**src/rtl/instr_queue.sv**
```systemverilog
// instr_queue: circular FIFO of (pc, instr) pairs between the fetcher and the decoder.
// The head entry is presented combinationally. A flush from the ROB drops all entries.
// Ports:
//   clk, rst               clock, synchronous active-high reset
//   is_valid_from_fetcher  push request carrying pc_from_fetcher / instr_from_fetcher
//   is_full_to_fetcher     occupancy == Depth; a push is dropped
//   count_to_fetcher       occupancy, 0..Depth
//   is_pop_from_decoder    consume the head entry
//   is_empty_to_decoder    occupancy == 0; the head outputs read as zero
//   pc_to_decoder          pc of the head entry
//   instr_to_decoder       instruction word of the head entry
//   is_clear_from_rob      flush; discards every entry
module instr_queue #(
   parameter int unsigned QueueAddrWidth = 4,
   parameter int unsigned PcWidth        = 32,
   parameter int unsigned InstrWidth     = 32
) (
   input  logic                      clk,
   input  logic                      rst,
   input  logic                      is_valid_from_fetcher,
   input  logic [PcWidth-1:0]        pc_from_fetcher,
   input  logic [InstrWidth-1:0]     instr_from_fetcher,
   output logic                      is_full_to_fetcher,
   input  logic                      is_pop_from_decoder,
   output logic                      is_empty_to_decoder,
   output logic [PcWidth-1:0]        pc_to_decoder,
   output logic [InstrWidth-1:0]     instr_to_decoder,
   input  logic                      is_clear_from_rob,
   output logic [QueueAddrWidth:0]   count_to_fetcher
);

   localparam int unsigned Depth      = 2 ** QueueAddrWidth;
   localparam int unsigned CountWidth = QueueAddrWidth + 1;

   typedef struct packed {
      logic [PcWidth-1:0]    pc;
      logic [InstrWidth-1:0] instr;
   } entry_t;

   entry_t                    entries [Depth];
   logic [QueueAddrWidth-1:0] head;
   logic [QueueAddrWidth-1:0] tail;
   logic [CountWidth-1:0]     count;
   logic                      push_ok;
   logic                      pop_ok;

   // Flags come from the registered count only, so input never bypasses to output.
   assign is_empty_to_decoder = (count == '0);
   assign is_full_to_fetcher  = (count == CountWidth'(Depth));
   assign count_to_fetcher    = count;

   // An empty queue shows zeros rather than a stale entry.
   assign pc_to_decoder    = is_empty_to_decoder ? '0 : entries[head].pc;
   assign instr_to_decoder = is_empty_to_decoder ? '0 : entries[head].instr;

   // Accepted events; a flush or reset cancels both.
   assign push_ok = is_valid_from_fetcher && !is_full_to_fetcher && !is_clear_from_rob && !rst;
   assign pop_ok  = is_pop_from_decoder && !is_empty_to_decoder && !is_clear_from_rob && !rst;

   // Entry storage needs no reset; it is never read while count is zero.
   always_ff @(posedge clk) begin
      if (push_ok) begin
         entries[tail].pc    <= pc_from_fetcher;
         entries[tail].instr <= instr_from_fetcher;
      end
   end

   // Pointer and occupancy update; pointers wrap mod Depth naturally.
   always_ff @(posedge clk) begin
      if (rst || is_clear_from_rob) begin
         head  <= '0;
         tail  <= '0;
         count <= '0;
      end else begin
         if (push_ok) begin
            tail <= tail + QueueAddrWidth'(1);
         end
         if (pop_ok) begin
            head <= head + QueueAddrWidth'(1);
         end
         case ({push_ok, pop_ok})
            2'b10:   count <= count + CountWidth'(1);
            2'b01:   count <= count - CountWidth'(1);
            default: count <= count;
         endcase
      end
   end

endmodule

```
**config.mk**
```make
export PLATFORM = asap7
export DESIGN_NAME = instr_queue
export DESIGN_NICKNAME = d
export VERILOG_FILES = /design/src/rtl/instr_queue.sv
export SDC_FILE = /design/constraint.sdc
export NUM_CORES = 1
export LEC_CHECK = 0
export ABC_AREA = 1
export BUFFER_PORTS_ARGS = -buffer_cell BUFx2_ASAP7_75t_R
export CAP_MARGIN = 5
export CORE_MARGIN = 1.2
export CORE_UTILIZATION = 46
export CORNER = TC
export DETAILED_ROUTE_END_ITERATION = 6
export SLEW_MARGIN = 20
export SYNTH_ARGS = -nofsm -noshare
export SYNTH_HDL_FRONTEND = slang
export SYNTH_SLANG_ARGS = --single-unit
export TNS_END_PERCENT = 1
```
**constraint.sdc**
```tcl
# times in ps, capacitances in fF
create_clock -name clk -period 980 [get_ports clk]
set_clock_uncertainty 15 [all_clocks]
set_input_delay 147 -clock clk [delete_from_list [all_inputs] [get_ports clk]]
set_output_delay 147 -clock clk [all_outputs]
set_load 1 [all_outputs]
```
**asap7_excerpts/config.mk**
```make
# Excerpt of asap7/config.mk
# A value set with ?= is a default, which the design's own settings replace.
export DONT_USE_CELLS          = *x1p*_ASAP7* *xp*_ASAP7*
export DONT_USE_CELLS          += SDF* ICG*
export IO_PLACER_H             ?= M4
export IO_PLACER_V             ?= M5
export MIN_ROUTING_LAYER       ?= M2
export MIN_CLK_ROUTING_LAYER   ?= M4
export MAX_ROUTING_LAYER       ?= M7
```
**asap7_excerpts/tech.lef**
```lef
# Excerpt of asap7/lef/asap7_tech_1x_201209.lef
LAYER M2
  TYPE ROUTING ;
  DIRECTION HORIZONTAL ;
  WIDTH 0.018 ;
  PITCH 0.045 0.036 ;
END M2
LAYER M3
  TYPE ROUTING ;
  DIRECTION VERTICAL ;
  PITCH 0.036 ;
  WIDTH 0.018 ;
END M3
LAYER M4
  TYPE ROUTING ;
  DIRECTION HORIZONTAL ;
  PITCH 0.048 ;
  WIDTH 0.024 ;
END M4
LAYER M5
  TYPE ROUTING ;
  DIRECTION VERTICAL ;
  PITCH 0.048 ;
  WIDTH 0.024 ;
END M5
LAYER M6
  TYPE ROUTING ;
  DIRECTION HORIZONTAL ;
  PITCH 0.064 ;
  WIDTH 0.032 ;
END M6
LAYER M7
  TYPE ROUTING ;
  DIRECTION VERTICAL ;
  PITCH 0.064 ;
  WIDTH 0.032 ;
  TYPE ROUTING ;
  DIRECTION VERTICAL ;
END M7
# Excerpt of asap7/lef/asap7sc7p5t_28_R_1x_220121a.lef
SITE asap7sc7p5t
  CLASS CORE ;
  SIZE 0.054 BY 0.270 ;
END asap7sc7p5t
```
**asap7_excerpts/setRC.tcl**
```tcl
# Excerpt of asap7/setRC.tcl
# kohm/um and fF/um, for estimates until the routed wires are extracted.
set_layer_rc -layer M2 -resistance 4.62311E-02 -capacitance 1.84542E-01
set_layer_rc -layer M3 -resistance 3.63251E-02 -capacitance 1.53955E-01
set_layer_rc -layer M4 -resistance 2.03083E-02 -capacitance 1.89434E-01
set_layer_rc -layer M5 -resistance 1.93005E-02 -capacitance 1.71593E-01
set_layer_rc -layer M6 -resistance 1.18619E-02 -capacitance 1.76146E-01
set_layer_rc -layer M7 -resistance 1.25311E-02 -capacitance 1.47030E-01
set_wire_rc -signal -resistance 3.23151E-02 -capacitance 1.73323E-01
set_wire_rc -clock -resistance 5.13971E-02 -capacitance 1.44549E-01
```
**asap7_excerpts/cells.lib**
```liberty
/* Parts of the Liberty data used for synthesis and timing (excerpt, values as in the source).
   Cells: for some kinds of gate, the type with the most instances after synthesis of the first run.
   Some cells of the worst setup path after layout of the first run are included. Some of that
   path's arcs have their delay table, with only the index points near the path's slews and loads.
   Where several tables fit an arc's edges, the slowest sets its delay; tables that set no delay on
   this path are left out. The other tables are samples, cut to their first index points. All files
   have the units and conditions of the first. Other cells, attributes and tables are omitted. */
/* asap7/lib/NLDM/asap7sc7p5t_AO_RVT_TT_nldm_211120.lib.gz */
library (asap7sc7p5t_AO_RVT_TT_nldm_211120) {
  delay_model : table_lookup;
  capacitive_load_unit (1,ff);
  leakage_power_unit : "1pW";
  time_unit : "1ps";
  voltage_unit : "1V";
  input_threshold_pct_fall : 50;
  input_threshold_pct_rise : 50;
  nom_temperature : 25;
  nom_voltage : 0.7;
  output_threshold_pct_fall : 50;
  output_threshold_pct_rise : 50;
  slew_lower_threshold_pct_fall : 10;
  slew_lower_threshold_pct_rise : 10;
  slew_upper_threshold_pct_fall : 90;
  slew_upper_threshold_pct_rise : 90;
  operating_conditions (PVT_0P7V_25C) {
    process : 1;
    temperature : 25;
    voltage : 0.7;
  }
  lu_table_template (delay_template_7x7_x1) {
    variable_1 : input_net_transition;
    variable_2 : total_output_net_capacitance;
  }
  power_lut_template (power_template_7x7_x1) {
    variable_1 : input_transition_time;
    variable_2 : total_output_net_capacitance;
  }
  cell (AO21x1_ASAP7_75t_R) {
    area : 0.08748;
    leakage_power () {
      value : 121.333;
    }
    pin (Y) {
      direction : output;
      function : "(A1 * A2) + (B)";
      timing () {
        related_pin : "A1";
        timing_sense : positive_unate;
        timing_type : combinational;
        cell_fall (delay_template_7x7_x1) {
          index_1 ("10, 20, 40");
          index_2 ("0.72, 1.44");
          values ( \
            "21.1685, 24.2102", \
            "24.4273, 27.4572", \
            "29.9196, 33.0527" \
          );
        }
      }
      timing () {
        related_pin : "A2";
        timing_sense : positive_unate;
        timing_type : combinational;
        cell_fall (delay_template_7x7_x1) {
          index_1 ("5, 10, 20, 40");
          index_2 ("0.72, 1.44");
          values ( \
            "18.8993, 21.9158", \
            "20.3209, 23.341", \
            "23.3386, 26.3504", \
            "28.2761, 31.4172" \
          );
        }
      }
      timing () {
        related_pin : "B";
        timing_sense : positive_unate;
        timing_type : combinational;
        when : "(!A1 * A2)";
        cell_fall (delay_template_7x7_x1) {
          index_1 ("10, 20, 40, 80, 160, 320");
          index_2 ("0.72, 1.44, 2.88");
          values ( \
            "22.0584, 25.1099, 30.3734", \
            "24.6174, 27.6486, 32.9208", \
            "28.9417, 32.0751, 37.433", \
            "35.149, 38.4277, 43.9538", \
            "44.1108, 47.6239, 53.3742", \
            "57.3373, 61.3034, 67.5283" \
          );
        }
      }
      internal_power () {
        related_pin : "B";
        when : "(!A1 * !A2)";
        rise_power (power_template_7x7_x1) {
          index_1 ("5, 10");
          index_2 ("0.72, 1.44");
          values ( \
            "0.101072, 0.105126", \
            "0.096912, 0.100737" \
          );
        }
      }
    }
    pin (A1) {
      direction : input;
      capacitance : 0.556025;
      rise_capacitance : 0.556025;
      fall_capacitance : 0.547479;
    }
    pin (A2) {
      direction : input;
      capacitance : 0.57002;
      rise_capacitance : 0.57002;
      fall_capacitance : 0.56961;
    }
    pin (B) {
      direction : input;
      capacitance : 0.570737;
      rise_capacitance : 0.56451;
      fall_capacitance : 0.570737;
    }
  }
}
/* asap7/lib/NLDM/asap7sc7p5t_INVBUF_RVT_TT_nldm_220122.lib.gz */
library (asap7sc7p5t_INVBUF_RVT_TT_nldm_211120) {
  lu_table_template (delay_template_7x7_x1) {
    variable_1 : input_net_transition;
    variable_2 : total_output_net_capacitance;
  }
  cell (BUFx10_ASAP7_75t_R) {
    area : 0.20412;
    pin (Y) {
      direction : output;
      function : "A";
      timing () {
        related_pin : "A";
        timing_sense : positive_unate;
        timing_type : combinational;
        cell_fall (delay_template_7x7_x1) {
          index_1 ("40, 80, 160");
          index_2 ("92.16, 184.32");
          values ( \
            "66.3514, 97.2964", \
            "77.7196, 108.656", \
            "93.6286, 124.613" \
          );
        }
      }
    }
    pin (A) {
      direction : input;
      capacitance : 1.20694;
      rise_capacitance : 1.20694;
      fall_capacitance : 1.20673;
    }
  }
  cell (BUFx2_ASAP7_75t_R) {
    area : 0.0729;
    pin (Y) {
      direction : output;
      function : "A";
      timing () {
        related_pin : "A";
        timing_sense : positive_unate;
        timing_type : combinational;
        cell_rise (delay_template_7x7_x1) {
          index_1 ("40, 80");
          index_2 ("1.44, 2.88");
          values ( \
            "27.6291, 31.04", \
            "34.9755, 38.488" \
          );
        }
      }
    }
    pin (A) {
      direction : input;
      capacitance : 0.534279;
      rise_capacitance : 0.534279;
      fall_capacitance : 0.53423;
    }
  }
  cell (BUFx3_ASAP7_75t_R) {
    area : 0.08748;
    pin (Y) {
      direction : output;
      function : "A";
      timing () {
        related_pin : "A";
        timing_sense : positive_unate;
        timing_type : combinational;
        cell_fall (delay_template_7x7_x1) {
          index_1 ("40, 80, 160");
          index_2 ("23.04, 46.08, 92.16");
          values ( \
            "53.6814, 78.6843, 128.637", \
            "63.009, 88.0221, 137.98", \
            "75.8811, 100.929, 150.946" \
          );
        }
      }
    }
    pin (A) {
      direction : input;
      capacitance : 0.62959;
      rise_capacitance : 0.62959;
      fall_capacitance : 0.629566;
    }
  }
}
/* asap7/lib/NLDM/asap7sc7p5t_SEQ_RVT_TT_nldm_220123.lib */
library (asap7sc7p5t_SEQ_RVT_TT_nldm_220123) {
  lu_table_template (delay_template_7x7) {
    variable_1 : input_net_transition;
    variable_2 : total_output_net_capacitance;
  }
  power_lut_template (passive_power_template_7x1) {
    variable_1 : input_transition_time;
  }
  cell (DFFHQNx1_ASAP7_75t_R) {
    area : 0.2916;
    leakage_power () {
      value : 229.737;
    }
    pin (QN) {
      direction : output;
      function : "IQN";
    }
    pin (CLK) {
      direction : input;
      capacitance : 0.474736;
      rise_capacitance : 0.474467;
      fall_capacitance : 0.474736;
      internal_power () {
        when : "(!D * !QN)";
        fall_power (passive_power_template_7x1) {
          index_1 ("5, 10");
          values ( \
            "0.573837, 0.570405" \
          );
        }
      }
    }
    pin (D) {
      direction : input;
      capacitance : 0.558822;
      rise_capacitance : 0.558822;
      fall_capacitance : 0.555706;
    }
    ff (IQN,IQNN) {
      clocked_on : "CLK";
      next_state : "!D";
    }
  }
  cell (DFFHQNx3_ASAP7_75t_R) {
    area : 0.32076;
    pin (QN) {
      direction : output;
      function : "IQN";
      timing () {
        related_pin : "CLK";
        timing_sense : non_unate;
        timing_type : rising_edge;
        cell_fall (delay_template_7x7) {
          index_1 ("10, 20, 40");
          index_2 ("23.04, 46.08, 92.16");
          values ( \
            "109.699, 138.738, 190.93", \
            "113.024, 142.064, 194.257", \
            "118.714, 147.756, 199.949" \
          );
        }
      }
    }
    pin (CLK) {
      direction : input;
      capacitance : 0.475262;
      rise_capacitance : 0.475262;
      fall_capacitance : 0.474992;
    }
    pin (D) {
      direction : input;
      capacitance : 0.55868;
      rise_capacitance : 0.55868;
      fall_capacitance : 0.555974;
    }
    ff (IQN,IQNN) {
      clocked_on : "CLK";
      next_state : "!D";
    }
  }
}
/* asap7/lib/NLDM/asap7sc7p5t_SIMPLE_RVT_TT_nldm_211120.lib.gz */
library (asap7sc7p5t_SIMPLE_RVT_TT_nldm_211120) {
  cell (NAND2x1_ASAP7_75t_R) {
    area : 0.08748;
    leakage_power () {
      value : 91.2355;
    }
    pin (Y) {
      direction : output;
      function : "(!A) + (!B)";
    }
    pin (A) {
      direction : input;
      capacitance : 0.990183;
      rise_capacitance : 0.990183;
      fall_capacitance : 0.953971;
    }
    pin (B) {
      direction : input;
      capacitance : 0.990331;
      rise_capacitance : 0.988843;
      fall_capacitance : 0.990331;
    }
  }
}
```
* Cells and area after synthesis of the first run, for the excerpt's cell types *
instances and area
  cell type         number  area of all instances (sq um)
  AO21x1            1083    94.741
  DFFHQNx1          1041    303.556
  NAND2x1           586     51.263
  BUFx2             332     24.203
  BUFx3             51      4.461
  other types (23)  2216    227.215
  total             5309    705.439

* Worst setup path after layout of the first run, arc by arc *
With extracted wires. A load is pins plus wire; the timer also models wire resistance, so a delay can differ from the table's value at that load.

launch
  kind = reg-to-output
  clock arrival at the launching flip-flop = 112.4 ps

arc by arc
  cell type  arc      edge in and out  input wire delay (ps)  slew at the input (ps)  fanout  output load (fF)  cell delay (ps)
  DFFHQNx3   CLK->QN  rise->fall       0.0                    17.8                    33      31.94             117.5
  BUFx3      A->Y     fall->fall       1.5                    109.6                   59      55.67             86.5
  BUFx10     A->Y     fall->fall       8.1                    152.1                   132     121.56            77.6
  AO21x1     B->Y     fall->fall       57.2                   200.6                   1       0.68              47.3
  AO21x1     B->Y     fall->fall       0.1                    13.5                    1       0.67              22.7
  AO21x1     A2->Y    fall->fall       0.0                    13.3                    1       0.72              21.3
  AO21x1     A1->Y    fall->fall       0.1                    13.4                    1       1.25              24.5
  AOI21x1    A2->Y    fall->rise       0.2                    15.9                    1       2.03              18.2
  BUFx2      A->Y     rise->rise       0.5                    57.1                    1       1.26              30.3

at the end point
  data arrival time = 626.1 ps
  required time = 818.0 ps
  setup slack = 191.9 ps

==> results.cfg, run 1 <==
[status]
status = finished, final reports clean

[sta]
setup_tns_ps = 0
maxSlewViolCount = 0
fin_crit_sh = 0.804
rsz0062_at_grt = no
final-setup-viol-count = 0
hold_slack_ps = 49.7
tightest_slew_ps = 263
slew_headroom = 0.177
fmax_mhz = 1270
period_minus_slack_ps = 788
finalHoldViolCount = 0
setup_ws_ps = 192

[clocking]
numCtsBuffers = 58
clkSlewWorstSetupHoldPaths_ps = 18
cts_root_buf = BUFx8
ctsHoldBuffers = 0
post_cts_resized = 0
clock_path_buffers = 3
cts_tree = done
cts_htree_levels = 2
clkLatencyLatePin_ps = 112
cts_sinks = 1041
cts_setup_buffers = 0

[setup_path]
start_kind = register
cpLargestDelayFamily = buffers and inverters
r2r-start = count_to_fetcher[2]
regToRegSetupSlack_ps = 370
cp_slowest_stage_delay_ps = 118
crit_fanout = 132
crit_type = register to output port
cp_common_cell = AO21x1
required_ps = 818
path_buf_inv = 3
r2r_end = entries[6][1]
cp.arrival_ps = 626
cp-end-kind = output port
worst-r2r-cell-count = 9
path_cells = BUFx3 > BUFx10 > AO21x1 > AO21x1 > AO21x1 > AO21x1 > AOI21x1 > BUFx2
cp_slowest_cell = DFFHQNx3

[placed_design]
dp_worst_setup_slack_ps = 278
dpl.hpwl_mm = 7.93
port_buffers = 139
dpl-instance-area_sq_um = 684
place_inst = 5357
gp_congestion = 0.537

[floorplanning]
floorplan.die_area_sq_um = 1730
die_width_microns = 41.6
io_pins = 140
num_rows = 144
die_h_microns = 41.6
floorplan.initialDensity = 0.464
design.core.area_sq_um = 1520

[global_routing]
first_global_vias = 40900
grtUsageTotal = 0.108
overflow = 0
grt_pass1_wl_mm = 23.7
grt_max_degree = 168

[layout]
layout.cells.non_filler = 5479
antenna_cells = 0
syn_to_final_growth_pct = 1.24
design_area_sq_um = 714
nets = 5140
post-route-util = 0.470
layout-drive-gt1-share = 0.283

[synthesis]
yosys.cell_count.top_type = AO21x1
synth_ff_type = DFFHQNx1
ys_types = 28
synth_commonest_cells = 1,083 x AO21x1, 1,041 x DFFHQNx1, 586 x NAND2x1, 535 x OA21x2, 460 x NOR2x1
ys_ff_latch = 1041
synth_area_leaders = DFFHQNx1 43%, AO21x1 13%, OA21x2 7.7%
yosys_warnings = 1
syn_inst = 5309
syn-cell-area_sq_um = 705
synth_top_cell_by_area = DFFHQNx1
synth_top_area_frac = 0.430
syn-num-nets = 5379
avgSynthCellArea_sq_um = 0.133
yosysSeqAreaShare = 0.430
synth_async_sr_flop_share = 0

[power]
power_density_nw_per_um2 = 3400
vdd_drop_max_mv = 1.49
leakage_nw = 762
p_total_mw = 2.43

[routing]
antenna_left = 0
routed_wl_mm = 15.9
drtPass1Iterations = 4
vias = 45700
viasPerCell = 8.34
drt_iter0_drc = 797
drc = 0
routedWlPerCell_microns = 2.90

[run]
max_cap_violations = 0

[min_path]
worstHoldEndpoint = entries[2][39]
min_from = entries[2][39]
hp-class = register to register
hold_depth = 2
-- worst register-to-register path, stage delays in order, from the launching register on --
cell and delay (ps):
DFFHQNx1 72, NAND2x1 22, NOR2x1 20, AOI21x1 44, AND3x4 101, NAND2x2 58, BUFx10 57, BUFx3 141
NAND2x1 36, OA21x2 25
-- worst max-delay path by stage --
| stage | endpoint | slack, ps | cells after the start |
|---|---|---|---|
| after floorplan | count_to_fetcher[4] | 554 | 11 |
| final | pc_to_decoder[3] | 192 | 8 |
| after detailed placement | entries[6][56] | 278 | 10 |
| after CTS | pc_to_decoder[13] | 181 | 8 |
| after global placement | entries[6][57] | 285 | 10 |
| after global routing | pc_to_decoder[3] | 166 | 8 |
-- layout make-up --
cell class	count	area [sq um]
multi-input combinational	3665	347
clock buffer	95	23.8
sequential	1041	304
tap	361	10.5
timing repair buffer	216	23.5
clock inverter	13	1.33
fill	7558	806
inverter	88	4.10
-- layout by cell type, fill, tap and decap left out, types with 83 or more instances in the layout --
cell type  instances
AND2x2           112
AOI21x1          272
INVx1             83
DFFHQNx1        1037
AO21x2           392
NAND2x1          586
OA21x2           535
BUFx2            148
AO21x1          1083
NOR2x1           460
-- kinds of logic after synthesis --
kind of cell             count (synthesis)  share of synthesized area
AND/OR/NAND/NOR                       1309                      0.164
XOR/XNOR                                 1                   0.000227
adder cells (fa/ha/maj)                  1                   0.000289
buffers and inverters                  603                     0.0774
flip-flops                            1041                      0.430
AO/OA/AOI/OAI                         2354                      0.328
-- where the power goes --
| group | switching (mW) | internal [mW] |
|---|---|---|
| Combinational | 0.0707 | 0.0797 |
| Sequential | 0.0176 | 1.30 |
| Clock | 0.455 | 0.507 |
| Total | 0.543 | 1.88 |
-- metal layers --
layer  global-route usage  up-vias  wire (microns)
M7                      0        -               0
M6                      0        0               0
M5                 0.0174        0             352
M4                 0.0169      178            1130
M3                  0.214     1993            7340
M2                  0.277    26100            7070
M1                      -    17400               -
-- sequential cells by signal, summed over array words and instances, names as in the netlist, named ones only --
register          count
count_to_fetcher      5
entries            1024
head                  4
tail                  4
No activity file was read; power rests on OpenSTA's default activity.
==> run 2: changes to the inputs <==
- clock period: 980 -> 820 ps (I/O delays scaled with it)
==> run 2 against run 1 <==
  * Combinational power grew 19%
  * Wire length shrank 1.2%
  * Clock-buffer cell count grew 1
  * Largest cell class unchanged
==> results.cfg, run 2 (synthesis results as in run 1) <==
[routing]
vias = 45700
antenna_left = 0
drc = 0
drtPass1Iterations = 4
drt_iter0_drc = 818
viasPerCell = 8.36
routed_wl_mm = 15.7
routedWlPerCell_microns = 2.87

[power]
p_sw_frac = 0.219
power_frac_comb = 0.061
p_total_mw = 2.93
seq_power_share = 0.537
p_int_mw = 2.28
power_density_nw_per_um2 = 4100
vdd_drop_max_mv = 1.55
switching_power_mw = 0.642
clkPwrFrac = 0.402
leakage_nw = 759

[placed_design]
gp_congestion = 0.540
port_buffers = 139
place_inst = 5363
dpl.hpwl_mm = 7.99

[global_routing]
grtUsageTotal = 0.107
use_m4 = 0.0170
overflow = 0
use_m3 = 0.210
grt_pass1_wl_mm = 23.5
grt_max_degree = 260
m2_usage = 0.275
top_usage_layer = M2
first_global_vias = 41200

[sta]
fmax_mhz = 1320
finalHoldViolCount = 0
setup_tns_ps = 0
fin_crit_sh = 0.925
hold_slack_ps = 40.5
maxSlewViolCount = 0
period_minus_slack_ps = 759
final-setup-viol-count = 0
tightest_slew_ps = 265
rsz0062_at_grt = no
slew_headroom = 0.170

[floorplanning]
io_pins = 140
floorplan.die_area_sq_um = 1730
floorplan.initialDensity = 0.464
design.core.area_sq_um = 1520
num_rows = 144
die_width_microns = 41.6
die_h_microns = 41.6

[min_path]
hp-class = input pin to register
worstHoldEndpoint = entries[5][8]
min_from = instr_from_fetcher[8]
hold_depth = 2

[layout]
layout.cells.non_filler = 5472
layout-drive-gt1-share = 0.282
largest_reg_flops = 1024
final_cell_mix = 1,083 x AO21x1, 1,037 x DFFHQNx1, 586 x NAND2x1, 535 x OA21x2, 460 x NOR2x1
syn_to_final_growth_pct = 1.15
antenna_cells = 0
nets = 5136
post-route-util = 0.469
top_register = entries
fillCellCount = 7476
final_common_cell = AO21x1

[setup_path]
regToRegSetupSlack_ps = 324
start_kind = register
required_ps = 682
cp_slowest_cell = DFFHQNx3
cp_common_cell = BUFx24
cp.arrival_ps = 621
crit_fanout = 101
cp-end-kind = output port
r2r-start = tail[0]
crit_type = register to output port
path_buf_inv = 4
cp_slowest_stage_delay_ps = 125
r2r_end = entries[3][34]
path_cells = BUFx24 > BUFx24 > BUFx24 > AO21x1 > AOI21x1 > OA21x2 > OAI21x1 > AOI21x1 > BUFx2
cpLargestDelayFamily = buffers and inverters
worst-r2r-cell-count = 5

[clocking]
cts_htree_levels = 2
ctsHoldBuffers = 0
clkSlewWorstSetupHoldPaths_ps = 27
cts_tree = done
cts_root_buf = BUFx8
post_cts_resized = 0
cts_sinks = 1041
cts_setup_buffers = 0
clock_path_buffers = 3
numCtsBuffers = 57
clkLatencyLatePin_ps = 110

[run]
max_cap_violations = 0

[status]
status = finished, final reports clean
[run 2: layout make-up]
type | instances | area (sq um) | area share
Clock buffer | 96 | 24.9 | 0.0350
Clock inverter | 8 | 0.889 | 0.00125
Inverter | 88 | 4.10 | 0.00574
Sequential cell | 1041 | 304 | 0.426
Multi-Input combinational cell | 3665 | 347 | 0.487
Tap cell | 361 | 10.5 | 0.0148
Timing Repair Buffer | 213 | 22.1 | 0.0310
[run 2: worst max-delay path by stage]
stage | end | depth (start not counted)
floorplan | count_to_fetcher[4] | 11
global placement | pc_to_decoder[8] | 8
detailed placement | instr_to_decoder[19] | 8
CTS | pc_to_decoder[8] | 8
global route | pc_to_decoder[3] | 9
finish | instr_to_decoder[25] | 9
[run 2: routing by layer]
layer,part of all wire,routed length [microns]
M7,0,0
M6,0,0
M5,0.022,347
M4,0.069,1080
M3,0.46,7220
M2,0.45,7040
[run 2: metrics by stage]
stage               setup WS, ps  instance area (sq um)
floorplan                    418                    705
detailed placement           226                    686
CTS                         96.4                    711
finish                      61.2                    714
global placement             231                    686
global route                24.2                    714
[run 2: power groups by stage]
stage | combinational, mW | clock (mW) | sequential (mW)
final | 0.179 | 1.18 | 1.57
after global placement | 0.179 | 0 | 1.62
after CTS | 0.180 | 1.19 | 1.57
after detailed placement | 0.179 | 0 | 1.62
after floorplan | 0.150 | 0 | 1.62
after global routing | 0.189 | 1.23 | 1.57
==> run 3: changes to the inputs <==
- REMOVE_ABC_BUFFERS: unset -> 1
==> run 3 against run 2 <==
  * The run now ends with slew limit, setup timing unresolved
  * Register-to-register slack lost 19 ps
  * Wire length rose by 1.3%
  * Clock power shrank 4%
  * Critical endpoint is now instr_to_decoder[31]
  * Largest cell class unchanged
==> results.cfg, run 3 (synthesis results as in run 1) <==
[setup_path]
start_kind = register
crit_fanout = 134
r2r-start = count_to_fetcher[2]
path_buf_inv = 3
path_cells = INVx8 > BUFx10 > AO21x1 > AO21x1 > AO21x1 > AO21x1 > AOI21x1 > BUFx2
cp.arrival_ps = 718
crit_type = register to output port
cp-end-kind = output port
cp_slowest_cell = DFFHQNx3
cpLargestDelayFamily = buffers and inverters
cp_common_cell = AO21x1
cp_slowest_stage_delay_ps = 109
required_ps = 682

[routing]
routed_wl_mm = 15.9
drtPass1Iterations = 4
vias = 45700
drc = 0
routedWlPerCell_microns = 2.90
drt_iter0_drc = 755
viasPerCell = 8.35
antenna_left = 0

[sta]
setup_tns_ps = -479
maxSlewViolCount = 55
fin_crit_sh = 1.04
fmax_mhz = 1170
setup_ws_ps = -35.7
slew_headroom = -0.224
rsz0062_at_grt = no
tightest_slew_ps = 392
period_minus_slack_ps = 856
finalHoldViolCount = 0
final-setup-viol-count = 24

[clocking]
cts_sinks = 1041
cts_setup_buffers = 0
numCtsBuffers = 57
clkLatencyLatePin_ps = 112
clock_path_buffers = 3
cts_tree = done
ctsHoldBuffers = 0
clkSlewWorstSetupHoldPaths_ps = 19
cts_root_buf = BUFx8
cts_htree_levels = 2
post_cts_resized = 0

[min_path]
min_from = rst
hp-class = input pin to register

[global_routing]
grt_max_degree = 152
overflow = 0
grt_pass1_wl_mm = 23.7
first_global_vias = 41100
grtUsageTotal = 0.108

[layout]
design_area_sq_um = 712
layout-drive-gt1-share = 0.282
layout.cells.non_filler = 5475
antenna_cells = 0
final_common_cell = AO21x1
post-route-util = 0.468
nets = 5142
fillCellCount = 7613
top_register = entries
final_cell_mix = 1,083 x AO21x1, 1,037 x DFFHQNx1, 586 x NAND2x1, 535 x OA21x2, 460 x NOR2x1
largest_reg_flops = 1024
syn_to_final_growth_pct = 0.918

[floorplanning]
floorplan.initialDensity = 0.464
die_width_microns = 41.6
floorplan.die_area_sq_um = 1730
num_rows = 144
die_h_microns = 41.6
design.core.area_sq_um = 1520
io_pins = 140

[power]
vdd_drop_max_mv = 2.07
power_density_nw_per_um2 = 4040
leakage_nw = 756

[placed_design]
dpl.hpwl_mm = 8.25
dp_worst_setup_slack_ps = 218
port_buffers = 139
dpl-instance-area_sq_um = 686
gp_congestion = 0.536
place_inst = 5367

[run]
max_cap_violations = 0

[status]
violations = slew limit, setup timing
status = finished, violations left
run 3: cell count changes in the layout (fill, tap and decap cells not counted), moves of 4 or more:
cell,change
BUFx6f,+9
BUFx16f,+4
BUFx10,-5
BUFx24,-8
run 3: worst reg2reg max path: stages (launching register included):
cell and delay, ps:
DFFHQNx1 74, NAND2x1 23, NOR2x1 20, AOI21x1 46, AND3x4 73, NAND2x2 85
BUFx3 79, NAND2x1 51, OA21x2 25
run 3: power breakdown:
part / switching, mW / internal, mW / total [mW]
Clock: 0.539 / 0.588 / 1.13
Sequential: 0.0211 / 1.55 / 1.57
Combinational: 0.0846 / 0.0950 / 0.180
Total: 0.645 / 2.23 / 2.88
run 3: path summary, 6_finish.rpt:
| path | to | slack [ps] | cells past startpoint |
|---|---|---|---|
| max | instr_to_decoder[31] | -36 | 8 |
| min | count_to_fetcher[3] | 39 | 4 |
| max reg2reg | entries[5][35] | 305 | 8 |
| min reg2reg | register | 44 | 2 |
run 3: stage by stage:
stage	power, mW	hold slack [ps]
floorplan	1.76	48.4
global placement	1.80	49.6
detailed placement	1.80	49.3
CTS	2.89	28.4
global route	2.94	31.1
finish	2.88	38.9
run 3: layer usage:
layer  global-route usage  wire [microns]
M7                      0               0
M6                      0               0
M5                 0.0133             267
M4                 0.0198            1170
M3                  0.218            7480
M2                  0.273            6980
run 3: layout make-up:
class | count | area (sq um) | area share
clock buffer | 92 | 23.1 | 0.0324
clock inverter | 9 | 1.04 | 0.00145
timing repair buffer | 219 | 22.3 | 0.0313
multi-input combinational | 3665 | 347 | 0.488
tap | 361 | 10.5 | 0.0148
sequential | 1041 | 304 | 0.427
inverter | 88 | 4.10 | 0.00575
